===== src/rtl/ddr2_read_capture_fifo_if.sv =====
// Read-return stream of the DDR2 capture buffer: head word, valid/ready
// handshake and the end-of-burst marker.
interface ddr2_read_capture_fifo_if #(
  parameter int DATA_W = 16
);
  logic [DATA_W-1:0] dout;
  logic              dout_valid;
  logic              dout_ready;
  logic              dout_last;

  modport master (
    output dout,
    output dout_valid,
    output dout_last,
    input  dout_ready
  );

  modport slave (
    input  dout,
    input  dout_valid,
    input  dout_last,
    output dout_ready
  );
endinterface


===== src/rtl/ddr2_read_capture_fifo.sv =====
// DDR2 read-data capture buffer. A listen pulse captures one burst of
// BURST_LEN words from din after CAP_DELAY idle cycles; completed bursts are
// queued in a ring of NUM_SLOTS slots and drained in order over rd.
module ddr2_read_capture_fifo #(
  parameter int DATA_W    = 16,
  parameter int BURST_LEN = 8,
  parameter int NUM_SLOTS = 4,
  parameter int CAP_DELAY = 0
) (
  input  logic                           clk,
  input  logic                           reset_n,
  input  logic                           listen,
  input  logic                           flush,
  input  logic                           clr_err,
  input  logic [DATA_W-1:0]              din,
  ddr2_read_capture_fifo_if.master       rd,
  output logic                           busy,
  output logic [$clog2(NUM_SLOTS+1)-1:0] slots_used,
  output logic                           err_drop
);

  localparam int BW = $clog2(BURST_LEN);
  localparam int SW = $clog2(NUM_SLOTS);
  localparam int CW = $clog2(NUM_SLOTS + 1);
  localparam logic [BW-1:0] LAST_BEAT = BW'(BURST_LEN - 1);
  localparam logic [3:0]    START_CNT = 4'(CAP_DELAY);

  typedef enum logic [1:0] {IDLE, WAIT, CAPTURE} state_t;

  state_t            state, state_n;
  logic [3:0]        delay_cnt, delay_cnt_n;
  logic [BW-1:0]     beat, beat_n;
  logic [SW-1:0]     wr_slot, rd_slot;
  logic [BW-1:0]     rd_beat;
  logic [DATA_W-1:0] mem [NUM_SLOTS][BURST_LEN];
  logic [CW:0]       occupancy;
  logic              at_last_beat, can_start, accept, drop;
  logic              commit, fire, slot_release;

  assign busy         = (state != IDLE);
  assign at_last_beat = (state == CAPTURE) && (beat == LAST_BEAT);
  // The engine's in-flight burst reserves a slot, so a drain in the same
  // cycle cannot make room for a new listen.
  assign occupancy    = {1'b0, slots_used} + (CW+1)'(busy);
  assign can_start    = (state == IDLE) || at_last_beat;
  assign accept       = listen && !flush && can_start &&
                        (occupancy < (CW+1)'(NUM_SLOTS));
  assign drop         = listen && !flush && !accept;
  assign commit       = at_last_beat && !flush;

  assign rd.dout_valid = (slots_used != '0);
  assign rd.dout       = mem[rd_slot][rd_beat];
  assign rd.dout_last  = rd.dout_valid && (rd_beat == LAST_BEAT);
  assign fire          = rd.dout_valid && rd.dout_ready && !flush;
  assign slot_release  = fire && (rd_beat == LAST_BEAT);

  // Capture FSM state register
  always_ff @(posedge clk or negedge reset_n) begin
    if (!reset_n) begin
      state     <= IDLE;
      delay_cnt <= '0;
      beat      <= '0;
    end else begin
      state     <= state_n;
      delay_cnt <= delay_cnt_n;
      beat      <= beat_n;
    end
  end

  // Capture FSM next state; a listen on the final beat restarts without a gap
  always_comb begin
    state_n     = state;
    delay_cnt_n = delay_cnt;
    beat_n      = beat;
    if (flush) begin
      state_n     = IDLE;
      delay_cnt_n = '0;
      beat_n      = '0;
    end else begin
      case (state)
        IDLE: begin
          if (accept) begin
            if (CAP_DELAY == 0) begin
              state_n = CAPTURE;
            end else begin
              state_n     = WAIT;
              delay_cnt_n = START_CNT;
            end
          end
        end
        WAIT: begin
          if (delay_cnt <= 4'd1) begin
            state_n     = CAPTURE;
            delay_cnt_n = '0;
          end else begin
            delay_cnt_n = delay_cnt - 4'd1;
          end
        end
        CAPTURE: begin
          if (beat == LAST_BEAT) begin
            beat_n = '0;
            if (!accept) begin
              state_n = IDLE;
            end else if (CAP_DELAY == 0) begin
              state_n = CAPTURE;
            end else begin
              state_n     = WAIT;
              delay_cnt_n = START_CNT;
            end
          end else begin
            beat_n = beat + BW'(1);
          end
        end
        default: state_n = IDLE;
      endcase
    end
  end

  // Burst storage; contents survive flush and are only zeroed by reset
  always_ff @(posedge clk or negedge reset_n) begin
    if (!reset_n) begin
      for (int s = 0; s < NUM_SLOTS; s++) begin
        for (int b = 0; b < BURST_LEN; b++) begin
          mem[s][b] <= '0;
        end
      end
    end else if ((state == CAPTURE) && !flush) begin
      mem[wr_slot][beat] <= din;
    end
  end

  // Ring pointers and slot count; commit and release together cancel out
  always_ff @(posedge clk or negedge reset_n) begin
    if (!reset_n) begin
      wr_slot    <= '0;
      rd_slot    <= '0;
      rd_beat    <= '0;
      slots_used <= '0;
    end else if (flush) begin
      wr_slot    <= '0;
      rd_slot    <= '0;
      rd_beat    <= '0;
      slots_used <= '0;
    end else begin
      if (commit) begin
        wr_slot <= wr_slot + SW'(1);
      end
      if (fire) begin
        rd_beat <= slot_release ? '0 : rd_beat + BW'(1);
      end
      if (slot_release) begin
        rd_slot <= rd_slot + SW'(1);
      end
      if (commit && !slot_release) begin
        slots_used <= slots_used + CW'(1);
      end else if (!commit && slot_release) begin
        slots_used <= slots_used - CW'(1);
      end
    end
  end

  // Sticky drop flag; a new drop beats a simultaneous clear
  always_ff @(posedge clk or negedge reset_n) begin
    if (!reset_n) begin
      err_drop <= 1'b0;
    end else if (drop) begin
      err_drop <= 1'b1;
    end else if (clr_err) begin
      err_drop <= 1'b0;
    end
  end

endmodule


===== src/flat_wrapper.sv =====
// flat-port wrapper written by rule: the top's interface ports become plain ports
module ddr2_read_capture_fifo_flat 
#(
  parameter int DATA_W    = 16,
  parameter int BURST_LEN = 8,
  parameter int NUM_SLOTS = 4,
  parameter int CAP_DELAY = 0
)
  (clk, reset_n, listen, flush, clr_err, din, busy, slots_used, err_drop, rd_dout, rd_dout_valid, rd_dout_last, rd_dout_ready);
  ddr2_read_capture_fifo_if #(.DATA_W(DATA_W)) rd_i ();
  input  logic clk;
  input  logic reset_n;
  input  logic listen;
  input  logic flush;
  input  logic clr_err;
  input  logic [DATA_W-1:0] din;
  output logic busy;
  output logic [$clog2(NUM_SLOTS+1)-1:0] slots_used;
  output logic err_drop;
  output wire logic [$bits(rd_i.dout)-1:0] rd_dout;
  output wire logic [$bits(rd_i.dout_valid)-1:0] rd_dout_valid;
  output wire logic [$bits(rd_i.dout_last)-1:0] rd_dout_last;
  input wire logic [$bits(rd_i.dout_ready)-1:0] rd_dout_ready;
  assign rd_dout = rd_i.dout;
  assign rd_dout_valid = rd_i.dout_valid;
  assign rd_dout_last = rd_i.dout_last;
  assign rd_i.dout_ready = rd_dout_ready;
  ddr2_read_capture_fifo #(.DATA_W(DATA_W), .BURST_LEN(BURST_LEN), .NUM_SLOTS(NUM_SLOTS), .CAP_DELAY(CAP_DELAY)) u_core (.clk(clk), .reset_n(reset_n), .listen(listen), .flush(flush), .clr_err(clr_err), .din(din), .rd(rd_i), .busy(busy), .slots_used(slots_used), .err_drop(err_drop));
endmodule

===== config.mk =====
export PLATFORM = asap7
export DESIGN_NAME = ddr2_read_capture_fifo_flat
export DESIGN_NICKNAME = d
export VERILOG_FILES = /design/src/rtl/ddr2_read_capture_fifo_if.sv /design/src/rtl/ddr2_read_capture_fifo.sv /design/src/flat_wrapper.sv
export SDC_FILE = /design/constraint.sdc
export NUM_CORES = 1
export LEC_CHECK = 0
export ABC_AREA = 1
export BUFFER_PORTS_ARGS = -buffer_cell BUFx2_ASAP7_75t_R
export CORE_UTILIZATION = 35
export CORNER = BC
export CTS_CLUSTER_SIZE = 10
export DETAILED_ROUTE_END_ITERATION = 12
export PLACE_DENSITY = 0.49
export SYNTH_ARGS = -nofsm -noshare
export SYNTH_HDL_FRONTEND = slang
export SYNTH_SLANG_ARGS = --single-unit

===== constraint.sdc =====
# times in ps, capacitances in fF
create_clock -name clk -period 246 [get_ports clk]
set_clock_uncertainty 20 [all_clocks]
set_input_delay 36.9 -clock clk [delete_from_list [all_inputs] [get_ports clk]]
set_output_delay 36.9 -clock clk [all_outputs]
set_load 0.5 [all_outputs]

==> results of run 1 <==
-- registers in the layout (all words and copies together), names as in the netlist --
name / cells
u_core.mem: 512
u_core.beat: 3
u_core.rd_beat: 3
u_core.slots_used: 3
u_core.rd_slot: 2
u_core.wr_slot: 2
u_core.err_drop: 1
u_core.state: 1
-- cell type report --
type	instances	area (um2)
sequential	527	200
inverter	129	6.01
clock buffer	60	18.4
tie	527	23.1
clock inverter	1	0.146
timing repair buffer	398	43.0
fill	5847	707
tap	321	9.36
multi-input combinational	1965	195
-- through the flow --
stage	area [um2]	TNS (ps)	power, mW
after floorplan	448	0	3.76
after global placement	463	-307	4.01
after detailed placement	463	-307	4.02
after CTS	493	-1767	7.53
after global routing	495	-1951	7.71
final	495	-1646	7.49
-- worst paths after layout --
check	end	slack, ps	start	cells after the start
setup / recovery	rd_dout[10]	-105	u_core.rd_slot[0]	10
hold / removal	u_core.mem[206]	8	din[14]	5
setup reg to reg	u_core.slots_used[2]	5	u_core.rd_beat[0]	12
hold reg to reg	u_core.mem[178]	27	u_core.mem[178]	2
max in group asynchronous	u_core.mem[141]	63	reset_n	8
min in group asynchronous	u_core.mem[383]	21	reset_n	6
-- synthesized netlist by cell type --
library cell / count / area [um2]
AO221x1: 1 / 0.146
AND3x2: 2 / 0.204
AND2x2: 86 / 7.52
NAND3x1: 2 / 0.321
BUFx4: 1 / 0.102
DFFASRHQNx1: 527 / 200
BUFx5: 3 / 0.350
AOI211x1: 56 / 9.80
OA21x2: 448 / 45.7
AO21x2: 20 / 2.04
OAI21x1: 156 / 18.2
INVx3: 3 / 0.219
BUFx6f: 52 / 7.58
AO22x1: 1 / 0.131
INVx5: 1 / 0.102
NOR2x1: 216 / 18.9
BUFx3: 74 / 6.47
NAND2x1: 509 / 44.5
BUFx2: 104 / 7.58
AND2x4: 1 / 0.146
NAND2x2: 33 / 4.81
TIEHIx1: 1 / 0.0437
AO32x1: 2 / 0.233
OR4x2: 1 / 0.117
INVx2: 2 / 0.117
NOR2x2: 4 / 0.583
AND4x1: 2 / 0.204
INVx1: 123 / 5.38
BUFx4f: 19 / 2.22
AO21x1: 274 / 24.0
AND3x1: 13 / 1.14
AOI21x1: 138 / 16.1
-- logic make-up (layout without fill, tap and decap cells) --
group,Yosys count,after routing,share of synthesized area [%]
DFF,527,527,47.0
buffers and inverters,382,588,7.09
other,1,527,0.0103
AOI/OAI and AO/OA,1096,1096,27.4
and+or+nand+nor,869,869,18.5
-- metal layers --
metal / wire (um) / part of all wire, %
M2: 4800 / 41
M3: 5750 / 49
M4: 854 / 7.3
M5: 287 / 2.5
M6: 0 / 0
M7: 0 / 0
-- worst max-delay path, delay by kind of cell (launching register included) --
family                 cells  cell delay, ps
AOI/OAI and AO/OA          3              31
buffers and inverters      4              75
DFF                        1              44
and+or+nand+nor            3              46
-- power by group through the flow --
stage                     sequential [mW]  clock (mW)  combinational, mW
final                                2.92        3.47               1.10
after CTS                            2.92        3.51               1.10
after global placement               2.97           0               1.04
after detailed placement             2.97           0               1.05
after floorplan                      2.96           0              0.797
after global routing                 2.93        3.63               1.16
-- what timing repair did --
action | 4_1_cts | 5_1_grt
gates resized for setup | 69 | 26
hold endpoints to repair | 885 | 0
gates cloned | 9 | 2
hold buffers | 79 | 0
setup buffers | 20 | 11
endpoints found under the setup margin | 18 | 45
pin swaps | 10 | 13
==> results by group, run 1 <==
Placement
  – DP Worst Slack: -29.7 ps
  – DPL Wire Length: 7570 um
  – Cells after DPL: 3746
  – Gpl congestion: 0.585
  – Number of buffers added on ports: 44

Synth
  – Yosys warns: 1
  – Gate Count Post-Synth: 2875
  – Avg Inst Size Synth: 0.148 um2
  – Post-synth cell types: 32
  – Post-Syn Area: 425 um2
  – Synthesized flop and latch total: 527
  – Post-synthesis sequential area ratio: 47.0%

STA
  – Post-route worst setup slack: -105 ps
  – Max-slew violations: 0
  – Worst slew pin tran: 178 ps
  – Fin crit share: 143%
  – Fin crit period: 351 ps
  – Final Hold Fails: 0
  – Max-slew headroom: 44.4%
  – RSZ-0062 raised after global routing: yes
  – Peak Freq: 2850 MHz
  – Final setup vio count: 17
  – Hold WS: 7.62 ps

Clock tree
  – CTS tree: built
  – H-tree depth: 2
  – Clock transition at path regs: 9 ps
  – CTS Root Buffer Type: BUFx8
  – Clk buf depth: 3
  – TritonCTS Sinks: 527
  – Worst-Skew Late Latency: 82 ps
  – TritonCTS buffer count: 58

Cells and area
  – Finished Layout Cells: 3928
  – # diodes: 0
  – P&R area growth vs syn: 16.6%
  – Layout Nets: 3628
  – Share of post-route cells with drive strength above 1: 29.7%
  – Most frequent cells in the layout: DFFASRHQNx1 (527), TIEHIx1 (527), NAND2x1 (506)
  – Finished Core Util: 41.2%

Power
  – Power per cell area: 15100 nW/um2
  – Flop pwr share: 39.0%
  – Net switching power: 2.03 mW
  – Switching share of total power: 27.1%
  – P_int: 5.46 mW
  – Pleak: 321 nW
  – IR drop worst, VDD: 7970 uV
  – Comb pwr share: 14.6%
  – Clock Power Share: 46.4%

Status
  – Status: finished with violations
  – Failing checks: setup timing

Detailed routing
  – Drt first pass iters: 4
  – Via count: 29824
  – DRC viols: 0
  – Routed vias/inst: 7.59
  – WL/cell: 2.97 um
  – Routed Antenna Nets: 0
  – DRT Wirelength: 11700 um
  – Initial DRC count: 498

Global route
  – Wire length of the first global-routing pass: 17000 um
  – Total Routing Usage GR: 10.3%
  – Gr ovfl total: 0
  – M3 Use GR: 20.9%
  – Largest net degree at the start of global routing: 67
  – M4 GRT Util: 1.62%
  – Vias in the first global route: 26314
  – GR peak layer: M2
  – GR Layer Usage M2: 25.6%

Floorplan
  – # IOs: 45
  – Die Y-Extent: 36.8 um
  – Core ar.: 1200 um2
  – Die Wd: 36.8 um
  – DIE AREA: 1360 um2
  – FP Rows: 128
  – Initial Utilization: 35.3%

Critical path
  – Crit-path max cell delay: 44 ps
  – Crit path cell chain: BUFx6f -> INVx13 -> BUFx12f -> NAND2x1 -> AND3x1 -> OAI21x1 -> AOI21x1 -> OAI21x1 -> NAND2x1 -> BUFx3
  – Arrival time worst endpoint: 294 ps
  – Startpoint Class: flop
  – Crit Path Category: flop to primary output
  – Slowest-stage cell, CP: DFFASRHQNx1
  – Critical path capture point type: primary output
  – Worst path required time: 189 ps
  – CP max FO: 22

Worst hold path
  – HP Class: input pin to flop

Flow run
  – Total of max-cap violations: 0
(Power assumes the default switching activity.)
==> inputs of run 2 (changes only) <==
Settings changed: CELL_PAD_IN_SITES_DETAIL_PLACEMENT set to 1, CELL_PAD_IN_SITES_GLOBAL_PLACEMENT set to 1, PLACE_DENSITY 0.49 to 0.57.
==> results by group, run 2 (same netlist as run 1, synthesis figures left out) <==
Global route
  – Gr ovfl total: 0 (unchanged)
  – GR Layer Usage M2: 27.1% (was 25.6%)
  – GR peak layer: M2 (unchanged)
  – M3 Use GR: 24.2% (was 20.9%)
  – Total Routing Usage GR: 11.2% (was 10.3%)
  – Largest net degree at the start of global routing: 57 (was 67)
  – Wire length of the first global-routing pass: 18300 um (was 17000 um)
  – M4 GRT Util: 1.34% (was 1.62%)
  – Vias in the first global route: 27817 (was 26314)

STA
  – Fin crit period: 360 ps (was 351 ps)
  – Final setup vio count: 21 (was 17)
  – Worst slew pin tran: 153 ps (was 178 ps)
  – Setup TNS: -1827 ps (was -1646 ps)
  – Post-route worst setup slack: -114 ps (was -105 ps)
  – Hold WS: 8.30 ps (was 7.62 ps)
  – Max-slew headroom: 52.3% (was 44.4%)
  – Peak Freq: 2780 MHz (was 2850 MHz)
  – RSZ-0062 raised after global routing: yes (unchanged)
  – Fin crit share: 146% (was 143%)
  – Max-slew violations: 0 (unchanged)
  – Final Hold Fails: 0 (unchanged)

Placement
  – DP Worst Slack: -29.9 ps (was -29.7 ps)
  – DPL Wire Length: 8530 um (was 7570 um)
  – Gpl congestion: 0.565 (was 0.585)
  – Number of buffers added on ports: 44 (unchanged)

Status
  – Failing checks: setup timing (unchanged)
  – Status: finished with violations (unchanged)

Detailed routing
  – Routed Antenna Nets: 0 (unchanged)
  – DRC viols: 0 (unchanged)
  – DRT Wirelength: 12900 um (was 11700 um)
  – Drt first pass iters: 4 (unchanged)
  – WL/cell: 3.22 um (was 2.97 um)
  – Initial DRC count: 549 (was 498)
  – Via count: 30713 (was 29824)
  – Routed vias/inst: 7.67 (was 7.59)

Critical path
  – Worst path required time: 189 ps (about the same)
  – Crit Path Category: flop to primary output (unchanged)
  – R2R setup slack: -5 ps (was 5 ps)
  – Startpoint Class: flop (unchanged)
  – Critical path capture point type: primary output (unchanged)
  – Reg2reg start: u_core.rd_beat[1] (was u_core.rd_beat[0])
  – Worst Setup SP: u_core.rd_slot[0] (unchanged)
  – CP max FO: 21 (was 22)
  – Arrival time worst endpoint: 303 ps (was 294 ps)

Clock tree
  – H-tree depth: 2 (unchanged)
  – Worst-Skew Late Latency: 82 ps (about the same)
  – TritonCTS Sinks: 527 (unchanged)
  – Clk buf depth: 3 (unchanged)
  – CTS Root Buffer Type: BUFx8 (unchanged)
  – TritonCTS buffer count: 58 (unchanged)
  – Clock transition at path regs: 9 ps (about the same)
  – CTS tree: built (unchanged)

Cells and area
  – Layout Nets: 3705 (was 3628)
  – Finished Core Util: 42.0% (was 41.2%)
  – P&R area growth vs syn: 18.8% (was 16.6%)
  – Share of post-route cells with drive strength above 1: 31.2% (was 29.7%)
  – Max reg flops: 512 (unchanged)
  – # diodes: 0 (unchanged)
  – Largest Register: u_core.mem (unchanged)
  – Most frequent cells in the layout: DFFASRHQNx1 (527), TIEHIx1 (527), NAND2x1 (503) (was DFFASRHQNx1 (527), TIEHIx1 (527), NAND2x1 (506))

Floorplan
  – Die Y-Extent: 36.8 um (unchanged)
  – # IOs: 45 (unchanged)
  – Core ar.: 1200 um2 (unchanged)
  – DIE AREA: 1360 um2 (unchanged)
  – Initial Utilization: 35.3% (unchanged)
  – FP Rows: 128 (unchanged)
  – Die Wd: 36.8 um (unchanged)

Power
  – Flop pwr share: 38.4% (was 39.0%)
  – Power per cell area: 15100 nW/um2 (about the same)
  – Pleak: 336 nW (was 321 nW)
  – Net switching power: 2.08 mW (was 2.03 mW)
  – P_int: 5.54 mW (was 5.46 mW)
  – Switching share of total power: 27.3% (was 27.1%)
  – IR drop worst, VDD: 8470 uV (was 7970 uV)
  – Clock Power Share: 46.7% (was 46.4%)
  – Comb pwr share: 14.9% (was 14.6%)
  – Tot Pwr: 7.62 mW (was 7.49 mW)

Worst hold path
  – Hold_sp: din[11] (was din[14])
  – HP Class: input pin to flop (unchanged)

Flow run
  – Total of max-cap violations: 0 (unchanged)
==> run 2: changes by cell type in the layout (fill, tap and decap cells not counted), moves of 2 or more <==
| cell | previous run | this run |
|---|---|---|
| BUFx3 | 147 | 200 |
| BUFx2 | 112 | 126 |
| BUFx12f | 14 | 25 |
| BUFx6f | 115 | 108 |
| BUFx16f | 54 | 57 |
| NAND2x1 | 506 | 503 |
| NAND2x2 | 36 | 39 |
| AND3x4 | 0 | 2 |
| BUFx4f | 8 | 10 |
| INVx2 | 4 | 2 |
| NOR2x1 | 212 | 214 |
| NOR2x2 | 8 | 6 |
==> run 2: power groups by stage <==
stage                     clock network [mW]  logic [mW]  registers (mW)
after floorplan                            0       0.797            2.96
after global placement                     0        1.07            2.97
after detailed placement                   0        1.08            2.97
after CTS                               3.59        1.13            2.92
after global routing                    3.71        1.20            2.93
final                                   3.56        1.14            2.92
==> run 2: worst paths after layout <==
path | endpoint | depth (start not counted)
worst min-delay path | u_core.mem[267] | 6
worst max register to register | u_core.slots_used[2] | 12
min in group asynchronous | u_core.mem[124] | 5
worst max-delay path | rd_dout[3] | 11
worst min register to register | u_core.mem[362] | 2
max in group asynchronous | u_core.mem[130] | 7
==> run 2: stage by stage <==
step,instances,area [um2]
after floorplan,3401,448
after global placement,3783,467
after detailed placement,3783,467
after CTS,3981,500
after global routing,4006,505
final,4006,505
==> run 2: critical path, cell delays in order (launching register included) <==
cell         delay, ps
DFFASRHQNx1         48
BUFx6f              23
INVx11              11
BUFx12f             17
BUFx12f             15
BUFx6f              19
AO21x1              15
AO21x1              18
NAND2x1             12
AOI21x1             10
NOR2x1               8
BUFx3               13
==> run 2: timing repair <==
item                       in CTS  in global routing
setup endpoints to repair      23                 39
setup buffers                  42                 20
hold buffers                   91                  0
hold endpoints to repair      934                  0
pin swaps                      12                 20
gates resized for setup        57                 38
cloned                          3                  6
==> run 2: cell type report <==
class                           instances  area, um2
Clock buffer                           62       19.1
Tap cell                              321       9.36
Timing Repair Buffer                  474       51.7
Timing Repair inverter                  1     0.0875
Multi-Input combinational cell       1965        196
Tie cell                              527       23.1
Sequential cell                       527        200
Fill cell                            7103        697
Inverter                              129       5.98
==> run 2: per-layer routing <==
layer	part of all wire, %	routed length [um]
M2	40	5150
M3	52	6700
M4	6.5	842
M5	1.6	203
M6	0	0
M7	0	0
==> inputs of run 3 (changes only) <==
Settings changed: ABC_AREA 1 to not set, TNS_END_PERCENT set to 20.
==> results by group, run 3 <==
STA
  – RSZ-0062 raised after global routing: yes (unchanged)
  – Max-slew violations: 0 (unchanged)
  – Fin crit period: 378 ps (was 360 ps)
  – Final setup vio count: 27 (was 21)
  – Fin crit share: 154% (was 146%)
  – Max-slew headroom: 57.4% (was 52.3%)
  – Final Hold Fails: 0 (unchanged)
  – Peak Freq: 2650 MHz (was 2780 MHz)
  – Hold WS: 10.3 ps (was 8.30 ps)
  – Post-route worst setup slack: -132 ps (was -114 ps)
  – Worst slew pin tran: 136 ps (was 153 ps)

Placement
  – Gpl congestion: 0.567 (was 0.565)
  – Number of buffers added on ports: 44 (unchanged)
  – DP Worst Slack: -45.8 ps (was -29.9 ps)
  – Cells after DPL: 3665 (was 3783)
  – DPL Wire Length: 7940 um (was 8530 um)

Critical path
  – Arrival time worst endpoint: 321 ps (was 303 ps)
  – Startpoint Class: flop (unchanged)
  – CP max FO: 17 (was 21)
  – Worst Path Buf+Inv: 3 (was 6)
  – Worst flop-to-flop path endpoint: u_core.mem[184] (was u_core.slots_used[2])
  – R2R setup slack: -4 ps (was -5 ps)
  – Crit path cell chain: BUFx6f -> BUFx12f -> OR2x2 -> OA211x2 -> AO21x1 -> AOI221x1 -> AO221x1 -> AO221x1 -> BUFx3 (was BUFx6f -> INVx11 -> BUFx12f -> BUFx12f -> BUFx6f -> AO21x1 -> AO21x1 -> NAND2x1 -> AOI21x1 -> NOR2x1 -> BUFx3)
  – Crit Path Category: flop to primary output (unchanged)
  – Worst path required time: 189 ps (about the same)
  – Reg2reg start: u_core.beat[2] (was u_core.rd_beat[1])
  – CP top delay family: compound AO/OA/AOI/OAI gates (was buffers and inverters)
  – Critical path capture point type: primary output (unchanged)
  – Crit-path max cell delay: 45 ps (was 48 ps)
  – Critical path depth: 9 (was 11)
  – Most used cell, CP: AO221x1
  – Worst reg-to-reg path cell count: 6 (was 12)
  – Slowest-stage cell, CP: DFFASRHQNx1 (unchanged)

Detailed routing
  – Drt first pass iters: 4 (unchanged)
  – Initial DRC count: 781 (was 549)
  – Routed vias/inst: 7.74 (was 7.67)
  – Via count: 29647 (was 30713)
  – DRT Wirelength: 11900 um (was 12900 um)
  – Routed Antenna Nets: 0 (unchanged)
  – WL/cell: 3.10 um (was 3.22 um)
  – DRC viols: 0 (unchanged)

Power
  – Tot Pwr: 7.60 mW (was 7.62 mW)
  – Power per cell area: 16100 nW/um2 (was 15100 nW/um2)
  – IR drop worst, VDD: 8340 uV (was 8470 uV)
  – Pleak: 290 nW (was 336 nW)

Clock tree
  – Worst-Skew Late Latency: 83 ps (was 82 ps)
  – Clock transition at path regs: 10 ps (was 9 ps)
  – TritonCTS buffer count: 58 (unchanged)
  – Clk buf depth: 3 (unchanged)
  – TritonCTS Sinks: 527 (unchanged)
  – CTS Root Buffer Type: BUFx8 (unchanged)
  – CTS tree: built (unchanged)
  – H-tree depth: 2 (unchanged)

Synth
  – Top cell type's share of synthesized area: 49.5% (was 47.0%)
  – Yosys warns: 1 (unchanged)
  – Post-Syn Area: 403 um2 (was 425 um2)
  – Gate Count Post-Synth: 2800 (was 2875)
  – Post-synthesis sequential area ratio: 49.5% (was 47.0%)
  – Avg Inst Size Synth: 0.144 um2 (was 0.148 um2)
  – Post-synth cell types: 38 (was 32)
  – Top_reg_cell synth: DFFASRHQNx1 (unchanged)
  – Largest cells by area after synthesis: DFFASRHQNx1 (50%), AO21x1 (11%), NOR2x1 (7.9%) (was DFFASRHQNx1 (47%), OA21x2 (11%), NAND2x1 (10%))
  – Asr flop ratio synth: 100% (unchanged)
  – Synthesized flop and latch total: 527 (unchanged)
  – Most instantiated cells after synthesis: DFFASRHQNx1 (527), AO21x1 (522), NOR2x1 (363) (was DFFASRHQNx1 (527), NAND2x1 (509), OA21x2 (448))
  – Area leader, netlist: DFFASRHQNx1 (unchanged)
  – Most numerous cell in the Yosys netlist: DFFASRHQNx1 (unchanged)

Floorplan
  – Die Y-Extent: 35.9 um (was 36.8 um)
  – Die Wd: 35.9 um (was 36.8 um)
  – Core ar.: 1140 um2 (was 1200 um2)
  – DIE AREA: 1290 um2 (was 1360 um2)
  – FP Rows: 125 (was 128)
  – # IOs: 45 (unchanged)
  – Initial Utilization: 35.2% (was 35.3%)

Status
  – Status: finished with violations (unchanged)
  – Failing checks: setup timing (unchanged)

Global route
  – Wire length of the first global-routing pass: 17200 um (was 18300 um)
  – Vias in the first global route: 26710 (was 27817)
  – Total Routing Usage GR: 10.8% (was 11.2%)
  – Largest net degree at the start of global routing: 49 (was 57)
  – Gr ovfl total: 0 (unchanged)

Worst hold path
  – HP Class: input pin to asynchronous set/reset pin (was input pin to flop)

Cells and area
  – Max reg flops: 512 (unchanged)
  – Most frequent cells in the layout: DFFASRHQNx1 (527), TIEHIx1 (527), AO21x1 (522) (was DFFASRHQNx1 (527), TIEHIx1 (527), NAND2x1 (503))
  – Share of post-route cells with drive strength above 1: 26.2% (was 31.2%)
  – Layout Nets: 3537 (was 3705)
  – Finished Layout Cells: 3829 (was 4006)
  – Finished Core Util: 41.3% (was 42.0%)
  – Largest Register: u_core.mem (unchanged)
  – # diodes: 0 (unchanged)
  – P&R area growth vs syn: 17.2% (was 18.8%)

Flow run
  – Total of max-cap violations: 0 (unchanged)
-- run 3: cell types whose count changed after synthesis, moves of 97 or more --
cell / previous run / this run
OA21x2: 448 / 121
NAND2x1: 509 / 243
AO21x1: 274 / 522
OA211x2: 0 / 151
NOR2x1: 216 / 363
AOI21x1: 138 / 0
OAI21x1: 156 / 59
-- run 3: per-stage QoR --
| step | instance area, um2 | setup TNS, ps |
|---|---|---|
| 6_report | 473 | -2073 |
| 5_1_grt | 473 | -2313 |
| 4_1_cts | 470 | -2177 |
| 3_5_place_dp | 444 | -681 |
| 3_3_place_gp | 444 | -669 |
| 2_1_floorplan | 426 | 0 |
-- run 3: logic make-up after synthesis --
kind of cell           count (synthesis)  share of synthesized area (%)
AO/OA/AOI/OAI                        944                           23.6
XOR/XNOR                               5                          0.206
buffers and inverters                435                           7.18
flip-flops                           527                           49.5
other                                  1                         0.0108
AND/OR/NAND/NOR                      888                           19.5
-- run 3: routing by layer --
metal,GRT usage (%),routed length [um],vias up
M6,0,0,0
M5,1.53,199,0
M3,22.4,5900,1414
M7,0,0,-
M2,26.8,4930,17846
M4,1.75,828,151
M1,-,-,10236
-- run 3: worst max path at each step --
stage,startpoint,to,slack (ps)
2_1_floorplan,u_core.rd_beat[0],rd_dout[11],1
3_3_place_gp,u_core.rd_slot[0],rd_dout[1],-45
3_5_place_dp,u_core.rd_slot[0],rd_dout[4],-46
4_1_cts,u_core.rd_slot[0],rd_dout[1],-135
5_1_grt,u_core.rd_slot[0],rd_dout[7],-141
6_report,u_core.rd_slot[0],rd_dout[7],-132
-- run 3: final cells by class --
class,instances,area (um2)
clock buffers,60,18.4
clock inverters,1,0.146
fillers,6842,672
inverters,174,7.76
multi-input cells,1837,175
flip-flops and latches,527,200
well taps,313,9.13
tie cells,527,23.1
repair buffers,390,39.4
-- run 3: worst register-to-register path, stage by stage (launching register included) --
cell and delay [ps]:
DFFASRHQNx1 56, INVx1 23, AND3x2 38, NAND2x1 22, BUFx6f 19, NAND2x1 33
OA21x2 17
-- run 3: where the power goes --
group          leakage (nW)  switching [mW]  total (mW)  internal, mW
clock network          18.7            1.34        3.48          2.14
logic                   207           0.525        1.07         0.543
registers              64.4           0.166        3.04          2.88
-- run 3: what timing repair did --
action | CTS | global route
hold endpoints to repair | 829 | 0
gates cloned | 1 | 2
setup buffers | 2 | 7
resized for setup | 26 | 26
endpoints found under the setup margin | 58 | 98
hold buffers | 91 | 0
pin swaps | 3 | 6
